`config.mk`:
```
export PLATFORM = asap7
export DESIGN_NAME = skin_bbox_detect
export DESIGN_NICKNAME = d
export VERILOG_FILES = /design/src/rtl/skin_bbox_detect.sv
export SDC_FILE = /design/constraint.sdc
export NUM_CORES = 1
export LEC_CHECK = 0
export ABC_AREA = 1
export BUFFER_PORTS_ARGS = -buffer_cell BUFx3_ASAP7_75t_R
export CAP_MARGIN = 20
export CORE_ASPECT_RATIO = 0.5
export CORE_UTILIZATION = 50
export CORNER = BC
export CTS_CLUSTER_SIZE = 16
export DETAILED_ROUTE_END_ITERATION = 16
export GPL_ROUTABILITY_DRIVEN = 0
export PLACE_DENSITY = 0.71
export SYNTH_ARGS = -nofsm -noshare
export SYNTH_HDL_FRONTEND = slang
export SYNTH_SLANG_ARGS = --single-unit
```
`constraint.sdc`:
```
# times in ps, capacitances in fF
create_clock -name clk -period 310 [get_ports clk]
set_clock_uncertainty 15 [all_clocks]
set_input_delay 0 -clock clk [delete_from_list [all_inputs] [get_ports clk]]
set_output_delay 0 -clock clk [all_outputs]
set_load 1 [all_outputs]
```
`src/rtl/skin_bbox_detect.sv`:
```
// skin_bbox_detect
//   YCbCr skin-colour binarizer with per-frame bounding-box statistics.
//   Each pixel is classified as skin by inclusive Cb/Cr range checks. The
//   classification is registered to out_bin. The syncs are delayed by the
//   same single cycle. Skin pixels that are active and outside vsync are
//   folded into min/max/count accumulators. These accumulators are reported
//   and then cleared on every vsync rising edge, starting with the second
//   edge after reset.
//
// Ports
//   clk, nrst                 clock (rising edge), async active-low reset
//   in_y, in_cb, in_cr        pixel components (in_y is not used)
//   in_hsync, in_vsync, in_en line sync, frame sync, active-pixel qualifier
//   out_bin                   8'hFF skin / 8'h00 non-skin, 1-cycle latency
//   out_hsync/vsync/en        input syncs delayed 1 cycle
//   box_valid                 1-cycle pulse when box_* / skin_cnt update
//   box_found                 last reported frame contained skin
//   box_xmin..box_ymax        bounding box of skin in last reported frame
//   skin_cnt                  saturating skin pixel count of that frame
module skin_bbox_detect #(
    parameter logic [7:0] CB_MIN = 8'd77,
    parameter logic [7:0] CB_MAX = 8'd127,
    parameter logic [7:0] CR_MIN = 8'd133,
    parameter logic [7:0] CR_MAX = 8'd173
) (
    input  logic        clk,
    input  logic        nrst,
    input  logic [7:0]  in_y,
    input  logic [7:0]  in_cb,
    input  logic [7:0]  in_cr,
    input  logic        in_hsync,
    input  logic        in_vsync,
    input  logic        in_en,
    output logic [7:0]  out_bin,
    output logic        out_hsync,
    output logic        out_vsync,
    output logic        out_en,
    output logic        box_valid,
    output logic        box_found,
    output logic [10:0] box_xmin,
    output logic [10:0] box_xmax,
    output logic [10:0] box_ymin,
    output logic [10:0] box_ymax,
    output logic [21:0] skin_cnt
);

    typedef enum logic {UNARMED, ARMED} state_t;

    state_t      state;
    logic [10:0] col;
    logic [10:0] row;
    logic [10:0] acc_xmin;
    logic [10:0] acc_xmax;
    logic [10:0] acc_ymin;
    logic [10:0] acc_ymax;
    logic [21:0] acc_cnt;
    logic        acc_any;

    logic is_skin;
    logic vs_rise;
    logic en_fall;
    logic count_px;
    logic unused_y;

    assign unused_y = ^in_y;

    assign is_skin  = (in_cb >= CB_MIN) && (in_cb <= CB_MAX) &&
                      (in_cr >= CR_MIN) && (in_cr <= CR_MAX);
    // out_vsync / out_en already hold the previous-cycle input values,
    // so they double as the edge-detect history registers.
    assign vs_rise  = in_vsync & ~out_vsync;
    assign en_fall  = out_en & ~in_en;
    assign count_px = in_en & ~in_vsync & is_skin;

    // Binarized output and aligned syncs
    always_ff @(posedge clk or negedge nrst) begin
        if (!nrst) begin
            out_bin   <= '0;
            out_hsync <= 1'b0;
            out_vsync <= 1'b0;
            out_en    <= 1'b0;
        end else begin
            out_bin   <= (in_en && is_skin) ? 8'hFF : 8'h00;
            out_hsync <= in_hsync;
            out_vsync <= in_vsync;
            out_en    <= in_en;
        end
    end

    // Column / row position of the pixel currently on the inputs
    always_ff @(posedge clk or negedge nrst) begin
        if (!nrst) begin
            col <= '0;
            row <= '0;
        end else begin
            if (!in_en)
                col <= '0;
            else if (col != 11'h7FF)
                col <= col + 11'd1;

            if (vs_rise)
                row <= '0;
            else if (en_fall && row != 11'h7FF)
                row <= row + 11'd1;
        end
    end

    // Arming FSM, accumulators and frame report
    always_ff @(posedge clk or negedge nrst) begin
        if (!nrst) begin
            state     <= UNARMED;
            acc_xmin  <= '1;
            acc_xmax  <= '0;
            acc_ymin  <= '1;
            acc_ymax  <= '0;
            acc_cnt   <= '0;
            acc_any   <= 1'b0;
            box_valid <= 1'b0;
            box_found <= 1'b0;
            box_xmin  <= '0;
            box_xmax  <= '0;
            box_ymin  <= '0;
            box_ymax  <= '0;
            skin_cnt  <= '0;
        end else begin
            box_valid <= 1'b0;
            if (vs_rise) begin
                if (state == ARMED) begin
                    box_valid <= 1'b1;
                    box_found <= acc_any;
                    box_xmin  <= acc_any ? acc_xmin : '0;
                    box_xmax  <= acc_any ? acc_xmax : '0;
                    box_ymin  <= acc_any ? acc_ymin : '0;
                    box_ymax  <= acc_any ? acc_ymax : '0;
                    skin_cnt  <= acc_any ? acc_cnt  : '0;
                end
                state    <= ARMED;
                acc_xmin <= '1;
                acc_xmax <= '0;
                acc_ymin <= '1;
                acc_ymax <= '0;
                acc_cnt  <= '0;
                acc_any  <= 1'b0;
            end else if (count_px) begin
                acc_any <= 1'b1;
                if (col < acc_xmin) acc_xmin <= col;
                if (col > acc_xmax) acc_xmax <= col;
                if (row < acc_ymin) acc_ymin <= row;
                if (row > acc_ymax) acc_ymax <= row;
                if (acc_cnt != '1) acc_cnt <= acc_cnt + 22'd1;
            end
        end
    end

endmodule

```
==> flow_metrics.py, run 1 <==
metrics = {
    "sta": {
        "timing.final.crit_share_pct": 91.9,
        "max_freq_mhz": 3510,
        "finalSetupViolations": 0,
        "timing.final.ws_setup_ps": 25.2,
        "grt_setup_unrepaired": "false",
        "period_needed_ps": 285,
        "setup_tns_ps": 0,
        "worstMarginPinSlew_ps": 180,
        "slew-limit-headroom_pct": 43.7,
        "hold_ws_ps": 1.72,
        "drv_slew": 0,
        "hold_violations": 0,
    },
    "drt": {
        "firstDrtPassIters": 4,
        "drc": 0,
        "wl_per_cell_um": 1.97,
        "first_iter_violations": 234,
        "num_vias": 10200,
        "wl_mm": 2.93,
        "drtAntennaViolNets": 0,
        "viasPerCell": 6.88,
    },
    "power": {
        "power.leakage_nw": 93.5,
        "comb_power_share_pct": 21.1,
        "pwr-share-clk_pct": 49.0,
        "p_seq_share_pct": 29.9,
        "internal_power_mw": 1.28,
        "power.density_nw_per_um2": 11000,
        "peakVddDrop_v": 0.00453,
        "power.switching_uw": 651,
        "total_power_mw": 1.93,
        "swShare_pct": 33.7,
    },
    "floorplan": {
        "die_h_um": 14.3,
        "die_w_um": 26.5,
        "core_um2": 297,
        "io_pins": 108,
        "start_util_pct": 50.6,
        "dieArea_um2": 378,
        "row_count": 45,
    },
    "setup_path": {
        "slowest_stage": "DFFASRHQNx1",
        "critPathKind": "reg -> reg",
        "cp_slowest_stage_delay_ps": 51,
        "worstPathRequired_ps": 339,
        "crit_path_end_kind": "register",
        "crit_fanout": 12,
        "critPathLaunchType": "register",
        "crit_path_cell_trace": "NOR2x2, NAND2x2, NOR2x2, AND3x1, NAND2x2, NOR2x2, NOR2x2, BUFx3, NAND2x1, NAND2x1",
        "critical_path.most_common_cell": "NOR2x2",
        "crit_family": "simple AND/OR/NAND/NOR gates",
        "cp_data_arrival_time_ps": 313,
        "crit_buf_inv": 1,
        "r2r_slack_ps": 25,
    },
    "place": {
        "portBuffers": 99,
        "place_ws_ps": 33.0,
        "dp_hpwl_mm": 2.10,
    },
    "global_route": {
        "grt_use_total_pct": 9.66,
        "grt_pass1_wl_mm": 4.73,
        "grt_pass1_vias": 9648,
        "gr-total-overflow": 0,
        "grt_max_degree": 74,
    },
    "clocking": {
        "worstSkewPairLatency_ps": 61,
        "cts_tree": "built",
        "cts-root-buf": "BUFx8",
        "path_clk_slew_ps": 11,
        "cts_max_level": 4,
        "cts_resized": 0,
        "cts.sinks": 162,
        "max-clock-path-buffers": 2,
        "numCtsBuffers": 17,
    },
    "flow_run": {
        "drv_cap": 0,
    },
    "layout": {
        "drive_gt1_share_pct": 22.0,
        "num_antenna_cells": 0,
        "syn2layout_area_growth_pct": 17.4,
        "fin_nets": 1413,
    },
    "worst_hold_path": {
        "hp-class": "in -> async",
    },
    "logic_synthesis": {
        "ys_seq_area_share_pct": 40.9,
        "syn-cell-area_um2": 150,
        "synthCells": 1094,
        "synth-seq-cells": 162,
        "syn_area_per_cell_um2": 0.137,
        "yosys_warnings": 1,
        "synth.distinct_cells": 33,
    },
    "run_status": {
        "status": "completed",
    },
}
## cell families after synthesis
kind of cell | Yosys count | share of synthesized area (%)
buffers and inverters | 269 | 9.58
xor gates and xnor gates | 45 | 4.80
and+or+nand+nor | 367 | 25.0
DFF | 162 | 40.9
AOI/OAI and AO/OA | 250 | 19.8
other | 1 | 0.0291
## state kept, by name, indices dropped and copies added, names as in the netlist
signal	cells
row	11
acc_cnt	22
state	1
col	11
box_ymin	11
box_xmin	11
box_ymax	11
acc_any	1
out_vsync	1
out_en	1
acc_ymin	11
box_xmax	11
box_valid	1
acc_xmax	11
box_found	1
out_hsync	1
skin_cnt	22
acc_xmin	11
acc_ymax	11
out_bin	1
## path summary, 6_finish.rpt
check / from / endpoint / cells after the start
setup / recovery: acc_cnt[0] / acc_cnt[2] / 10
hold / removal: nrst / out_vsync / 6
setup reg to reg: acc_cnt[0] / acc_cnt[2] / 10
hold reg to reg: state / state / 1
max in group asynchronous: nrst / box_xmax[2] / 7
min in group clk: in_hsync / out_hsync / 8
## power groups by stage
stage                     registers [mW]  logic, mW  clock network (mW)
after detailed placement           0.588      0.393                   0
after floorplan                    0.571      0.346                   0
after global placement             0.587      0.389                   0
final                              0.577      0.409               0.948
after CTS                          0.578      0.408               0.954
after global routing               0.579      0.429               0.983
## repair_timing
action,CTS,global route
setup buffers,0,0
hold endpoints to repair,153,0
endpoints found under the setup margin,0,0
hold buffers,50,0
## cell type report
type,instances,area [µm²]
well taps,90,2.62
repair buffers,173,14.8
tie cells,162,7.09
inverters,206,9.10
clock inverters,7,0.554
flip-flops and latches,162,61.4
fillers,1545,121
multi-input cells,662,74.5
clock buffers,25,6.47
## through the flow
step | cells | utilization (%) | instance area [µm²]
floorplan | 1255 | - | 157
global placement | 1405 | 55.8 | 166
detailed placement | 1405 | 55.8 | 166
CTS | 1487 | 59.4 | 177
global route | 1487 | 59.4 | 177
finish | 1487 | 59.4 | 177
## placed cells by master, fill, tap and decap left out, types with 7 or more instances in the layout
cell type	Yosys	final
NOR3x1	17	17
OAI21x1	86	86
NOR2x2	8	8
TIEHIx1	1	162
BUFx2	48	54
OA21x2	11	11
NAND2x2	18	18
NAND2x1	158	158
XOR2x2	26	26
AO21x1	22	22
DFFASRHQNx1	162	162
AO22x1	67	67
NAND3x1	33	33
INVx1	203	203
BUFx16f	0	16
XNOR2x2	19	19
BUFx6f	4	7
AND2x2	13	13
AOI21x1	52	52
AND3x1	16	16
NOR2x1	100	100
BUFx3	7	116
## tightest hold or removal path: cells and delay by family
family / cells / cell delay [ps]
buffers and inverters: 6 / 94
## synthesized netlist by cell type
| cell | number | area (µm²) |
|---|---|---|
| AND4x2 | 1 | 0.117 |
| BUFx12f | 1 | 0.262 |
| NOR2x1 | 100 | 8.75 |
| DFFASRHQNx1 | 162 | 61.4 |
| BUFx2 | 48 | 3.50 |
| AOI22x1 | 4 | 0.583 |
| AND3x1 | 16 | 1.40 |
| INVx1 | 203 | 8.88 |
| BUFx3 | 7 | 0.612 |
| OR4x1 | 1 | 0.102 |
| NAND2x1 | 158 | 13.8 |
| NOR2x2 | 8 | 1.17 |
| BUFx6f | 4 | 0.583 |
| TIEHIx1 | 1 | 0.0437 |
| INVx5 | 1 | 0.102 |
| AO21x1 | 22 | 1.92 |
| NOR3x1 | 17 | 2.73 |
| OAI21x1 | 86 | 10.0 |
| AO22x1 | 67 | 8.79 |
| AOI21x1 | 52 | 6.07 |
| XNOR2x2 | 19 | 3.05 |
| NOR3x2 | 1 | 0.292 |
| AND2x2 | 13 | 1.14 |
| BUFx4f | 3 | 0.350 |
| OAI22x1 | 3 | 0.437 |
| INVx2 | 2 | 0.117 |
| NAND2x2 | 18 | 2.62 |
| NAND3x1 | 33 | 5.29 |
| XOR2x2 | 26 | 4.17 |
| OA21x2 | 11 | 1.12 |
| AOI211x1 | 3 | 0.525 |
| AND4x1 | 1 | 0.102 |
| OA211x2 | 2 | 0.233 |
## metal layers
layer / up-vias / track usage (%) / wire (µm)
M3: 500 / 19.8 / 1510
M5: 2 / 2.48 / 84
M6: 0 / 0 / 0
M7: - / 0 / 0
M1: 3842 / - / -
M4: 110 / 2.66 / 236
M2: 5773 / 22.2 / 1090
Note: power is estimated with default switching activity, not from simulation.
==> run 2: changes to the inputs <==
--- a/config.mk
+++ b/config.mk
@@ -5,7 +5,6 @@
 export SDC_FILE = /design/constraint.sdc
 export NUM_CORES = 1
 export LEC_CHECK = 0
-export ABC_AREA = 1
 export BUFFER_PORTS_ARGS = -buffer_cell BUFx3_ASAP7_75t_R
 export CAP_MARGIN = 20
 export CORE_ASPECT_RATIO = 0.5
==> flow_metrics.py, run 2 <==
metrics = {
    "clocking": {
        "worstSkewPairLatency_ps": 60,
        "cts_resized": 0,
        "cts-root-buf": "BUFx8",
        "numCtsBuffers": 17,
        "cts_tree": "built",
        "cts.sinks": 162,
        "cts_hold_buf": 63,
        "path_clk_slew_ps": 10,
        "max-clock-path-buffers": 2,
        "cts_max_level": 4,
        "postCtsSetupBuffers": 0,
    },
    "setup_path": {
        "r2r_cells": 8,
        "critPathKind": "reg -> reg",
        "timing.rr.start": "acc_cnt[2]",
        "critPathLaunchType": "register",
        "r2r-end": "acc_cnt[10]",
        "crit_fanout": 20,
        "worstPathRequired_ps": 336,
        "crit_start": "acc_cnt[2]",
        "crit_path_end_kind": "register",
        "r2r_slack_ps": 17,
        "cp_data_arrival_time_ps": 319,
    },
    "logic_synthesis": {
        "yosys_warnings": 1,
        "synthCells": 825,
        "synth_top_cell_area_share_pct": 49.5,
        "synth_area_leader_cell": "DFFASRHQNx1",
        "yosysMostFrequentCell": "DFFASRHQNx1",
        "synth_flop_cell": "DFFASRHQNx1",
        "syn_area_per_cell_um2": 0.150,
        "ys_seq_area_share_pct": 49.5,
        "syn-cell-area_um2": 124,
        "synth-seq-cells": 162,
        "synth.distinct_cells": 38,
        "synth_area_leaders": "DFFASRHQNx1, OAI21x1, OR3x1, INVx1, BUFx2",
        "synth_common_cells": "DFFASRHQNx1, INVx1, OR3x1",
        "postSynth.asyncResetShare_pct": 100,
    },
    "layout": {
        "fin_nets": 1165,
        "final_cell_mix": "DFFASRHQNx1, TIEHIx1, BUFx3",
        "reg.largest.list": "acc_cnt (22), skin_cnt (22)",
        "drive_gt1_share_pct": 31.3,
        "num_antenna_cells": 0,
        "utilization_pct": 63.4,
        "fillCellCount": 1199,
        "syn2layout_area_growth_pct": 22.5,
    },
    "power": {
        "power.density_nw_per_um2": 10700,
        "peakVddDrop_v": 0.00560,
        "power.leakage_nw": 81.2,
    },
    "sta": {
        "slew-limit-headroom_pct": 25.2,
        "grt_setup_unrepaired": "false",
        "timing.final.crit_share_pct": 94.5,
        "drv_slew": 0,
        "max_freq_mhz": 3410,
        "finalSetupViolations": 0,
        "period_needed_ps": 293,
        "setup_tns_ps": 0,
        "worstMarginPinSlew_ps": 239,
        "hold_violations": 0,
    },
    "drt": {
        "viasPerCell": 7.23,
        "first_iter_violations": 176,
        "wl_m2_um": 951,
        "drc": 0,
        "firstDrtPassIters": 4,
        "m4WireLength_um": 230,
        "num_vias": 8876,
        "wl_m3_mm": 1.24,
        "drtAntennaViolNets": 0,
        "wl_per_cell_um": 2.06,
        "wl_mm": 2.52,
    },
    "floorplan": {
        "die_w_um": 24.3,
        "start_util_pct": 51.7,
        "die_h_um": 13.1,
        "core_um2": 240,
        "dieArea_um2": 319,
        "row_count": 40,
        "io_pins": 108,
    },
    "global_route": {
        "grt_pass1_vias": 8119,
        "grt_max_degree": 57,
        "grt_pass1_wl_mm": 4.09,
        "gr-total-overflow": 0,
        "grt_use_total_pct": 9.87,
    },
    "run_status": {
        "status": "completed",
    },
    "place": {
        "portBuffers": 99,
        "dp_hpwl_mm": 1.71,
    },
    "flow_run": {
        "drv_cap": 0,
    },
    "worst_hold_path": {
        "hp-class": "in -> async",
    },
}
[run 2: logic make-up after synthesis]
family / Yosys count / share of synthesized area [%]
AOI/OAI and AO/OA: 203 / 19.9
other: 1 / 0.0353
xor gates and xnor gates: 35 / 4.60
adders and majority gates: 7 / 0.741
buffers and inverters: 180 / 7.95
DFF: 162 / 49.5
and+or+nand+nor: 237 / 17.2
[run 2: worst max-delay path by stage]
| stage | to | slack, ps | cells past startpoint |
|---|---|---|---|
| 6_report | acc_cnt[10] | 17 | 8 |
| 2_1_floorplan | acc_cnt[10] | 27 | 8 |
| 3_5_place_dp | acc_cnt[5] | 24 | 8 |
| 4_1_cts | acc_cnt[10] | 17 | 8 |
| 3_3_place_gp | acc_cnt[5] | 26 | 8 |
| 5_1_grt | acc_cnt[5] | 10 | 8 |
[run 2: layout make-up]
class | instances | area, µm² | share of cell area (%)
clock inverters | 3 | 0.219 | 0.144
well taps | 80 | 2.33 | 1.54
multi-input cells | 482 | 52.6 | 34.7
flip-flops and latches | 162 | 61.4 | 40.4
tie cells | 162 | 7.09 | 4.66
repair buffers | 196 | 16.4 | 10.8
inverters | 115 | 5.04 | 3.32
clock buffers | 27 | 6.77 | 4.45
[run 2: worst max-delay path, stage by stage (launching register included)]
cell         delay, ps
DFFASRHQNx1         50
OR4x1               38
OR4x1               34
OR5x1               45
OAI21x1             15
BUFx6f              21
OR2x2               23
XOR2x1              16
AND2x2              15
[run 2: per-layer routing]
metal / part of all wire, % / track usage [%]
M6: 0 / 0
M3: 49 / 19.4
M7: 0 / 0
M5: 4.1 / 3.19
M2: 38 / 23.2
M4: 9.1 / 2.85
[run 2: where the power goes]
part | switching (mW) | internal [mW]
Combinational | 0.104 | 0.0676
Clock | 0.326 | 0.612
Sequential | 0.0148 | 0.498
Total | 0.445 | 1.18
[run 2: through the flow]
step	power [mW]	hold WS, ps	std cells	cell area [µm²]	worst slack (ps)
2_1_floorplan	0.628	-40.8	986	131	27.4
3_5_place_dp	0.677	-14.7	1134	140	24.1
4_1_cts	1.63	1.99	1227	152	17.1
3_3_place_gp	0.675	-14.7	1134	140	26.4
5_1_grt	1.67	5.95	1227	152	10.5
6_report	1.62	4.62	1227	152	17.2
==> run 3: changes to the inputs <==
--- a/config.mk
+++ b/config.mk
@@ -6,13 +6,13 @@
 export NUM_CORES = 1
 export LEC_CHECK = 0
 export BUFFER_PORTS_ARGS = -buffer_cell BUFx3_ASAP7_75t_R
-export CAP_MARGIN = 20
 export CORE_ASPECT_RATIO = 0.5
 export CORE_UTILIZATION = 50
 export CORNER = BC
 export CTS_CLUSTER_SIZE = 16
 export DETAILED_ROUTE_END_ITERATION = 16
 export GPL_ROUTABILITY_DRIVEN = 0
+export HOLD_SLACK_MARGIN = 12.0
 export PLACE_DENSITY = 0.71
 export SYNTH_ARGS = -nofsm -noshare
 export SYNTH_HDL_FRONTEND = slang
==> flow_metrics.py, run 3 (synthesis results as in run 2) <==
metrics = {
    "drt": {
        "drc": 0,
        "drtAntennaViolNets": 0,
        "num_vias": 9005,
        "firstDrtPassIters": 4,
        "wl_mm": 2.60,
        "first_iter_violations": 164,
        "wl_per_cell_um": 2.09,
        "viasPerCell": 7.24,
    },
    "setup_path": {
        "critical_path.most_common_cell": "OR4x1",
        "crit_path_end_kind": "register",
        "crit_fanout": 20,
        "slowest_stage": "DFFASRHQNx1",
        "r2r_slack_ps": 16,
        "crit_path_cell_trace": "OR4x1, OR4x1, OR5x1, OAI21x1, BUFx6f, OR2x2, XOR2x1, AND2x2",
        "critPathLaunchType": "register",
        "r2r-end": "acc_cnt[10]",
        "crit_family": "simple AND/OR/NAND/NOR gates",
        "crit_buf_inv": 1,
        "cp_data_arrival_time_ps": 320,
        "critPathKind": "reg -> reg",
        "cp_slowest_stage_delay_ps": 50,
        "timing.rr.start": "acc_cnt[2]",
        "worstPathRequired_ps": 336,
        "r2r_cells": 8,
    },
    "place": {
        "dp_hpwl_mm": 1.71,
        "postPlaceCellArea_um2": 140,
        "dp.cells": 1134,
        "portBuffers": 99,
        "place_ws_ps": 24.1,
    },
    "power": {
        "power.switching_uw": 450,
        "peakVddDrop_v": 0.00561,
        "power.density_nw_per_um2": 10700,
        "total_power_mw": 1.63,
        "swShare_pct": 27.6,
        "internal_power_mw": 1.18,
        "power.leakage_nw": 82.0,
        "comb_power_share_pct": 10.9,
        "p_seq_share_pct": 31.5,
        "pwr-share-clk_pct": 57.7,
    },
    "run_status": {
        "status": "completed",
    },
    "floorplan": {
        "die_w_um": 24.3,
        "start_util_pct": 51.7,
        "io_pins": 108,
        "dieArea_um2": 319,
        "row_count": 40,
        "core_um2": 240,
        "die_h_um": 13.1,
    },
    "global_route": {
        "gr-total-overflow": 0,
        "grt_pass1_vias": 8267,
        "grt_pass1_wl_mm": 4.19,
        "grt-busiest-layer": "M2",
        "grt_max_degree": 57,
        "use_m3_pct": 20.0,
        "gr-usage-m4_pct": 2.89,
        "grt_use_total_pct": 10.2,
        "gr-usage-m2_pct": 23.9,
    },
    "flow_run": {
        "drv_cap": 0,
    },
    "layout": {
        "finalNonFillerCells": 1244,
        "fin_nets": 1182,
        "utilization_pct": 63.9,
        "drive_gt1_share_pct": 32.3,
        "final_cell_mix": "DFFASRHQNx1, TIEHIx1, BUFx3",
        "reg.largest.list": "acc_cnt (22), skin_cnt (22)",
        "syn2layout_area_growth_pct": 23.5,
        "num_antenna_cells": 0,
        "design_area_um2": 153,
    },
    "clocking": {
        "cts_max_level": 4,
        "max-clock-path-buffers": 2,
        "path_clk_slew_ps": 10,
        "cts_tree": "built",
        "cts-root-buf": "BUFx8",
        "cts_resized": 0,
        "cts.sinks": 162,
        "worstSkewPairLatency_ps": 60,
        "numCtsBuffers": 17,
    },
    "sta": {
        "worstMarginPinSlew_ps": 253,
        "period_needed_ps": 294,
        "hold_ws_ps": 20.5,
        "setup_tns_ps": 0,
        "hold_violations": 0,
        "drv_slew": 0,
        "finalSetupViolations": 0,
        "max_freq_mhz": 3400,
        "timing.final.ws_setup_ps": 16.3,
        "timing.final.crit_share_pct": 94.7,
        "slew-limit-headroom_pct": 21.0,
        "grt_setup_unrepaired": "false",
    },
    "worst_hold_path": {
        "hp-class": "in -> async",
    },
}
run 3: cell types whose count changed in the layout (fill, tap and decap cells not counted), sizes merged:
cell / previous run / this run
BUF: 223 / 240
run 3: power by group through the flow:
stage | registers (mW) | clock network (mW) | logic (mW)
detailed placement | 0.523 | 0 | 0.154
global route | 0.514 | 0.974 | 0.187
CTS | 0.514 | 0.947 | 0.175
finish | 0.513 | 0.942 | 0.177
global placement | 0.523 | 0 | 0.152
floorplan | 0.518 | 0 | 0.110
run 3: per-layer routing:
metal  wire length (µm)  vias up
M1                    -     3262
M7                    0        -
M4                  240      116
M6                    0        0
M2                  972     5048
M5                  113        0
M3                 1270      579
run 3: timing repair:
| action | in CTS | in global routing |
|---|---|---|
| setup buffers | 0 | 0 |
| hold endpoints to repair | 227 | 0 |
| hold buffers | 80 | 0 |
run 3: worst register-to-register path: cells and delay by family (launching register included):
family	cells	stage delay, ps
AND/OR/NAND/NOR	5	161
AO/OA/AOI/OAI	1	16
flip-flops	1	50
XOR/XNOR	1	16
buffers and inverters	1	20
run 3: cell type report:
| type | count | area [µm²] |
|---|---|---|
| well taps | 80 | 2.33 |
| flip-flops and latches | 162 | 61.4 |
| clock inverters | 3 | 0.219 |
| tie cells | 162 | 7.09 |
| multi-input cells | 482 | 52.6 |
| repair buffers | 213 | 17.6 |
| inverters | 115 | 5.04 |
| fillers | 1209 | 86.5 |
| clock buffers | 27 | 6.77 |
run 3: worst max-delay path by stage:
stage               startpoint     endpoint  slack, ps  depth (start not counted)
floorplan           acc_cnt[0]  acc_cnt[10]         27                          8
global placement    acc_cnt[2]   acc_cnt[5]         26                          8
detailed placement  acc_cnt[2]   acc_cnt[5]         24                          8
CTS                 acc_cnt[2]  acc_cnt[10]         17                          8
global route        acc_cnt[2]   acc_cnt[5]         10                          8
finish              acc_cnt[2]  acc_cnt[10]         16                          8
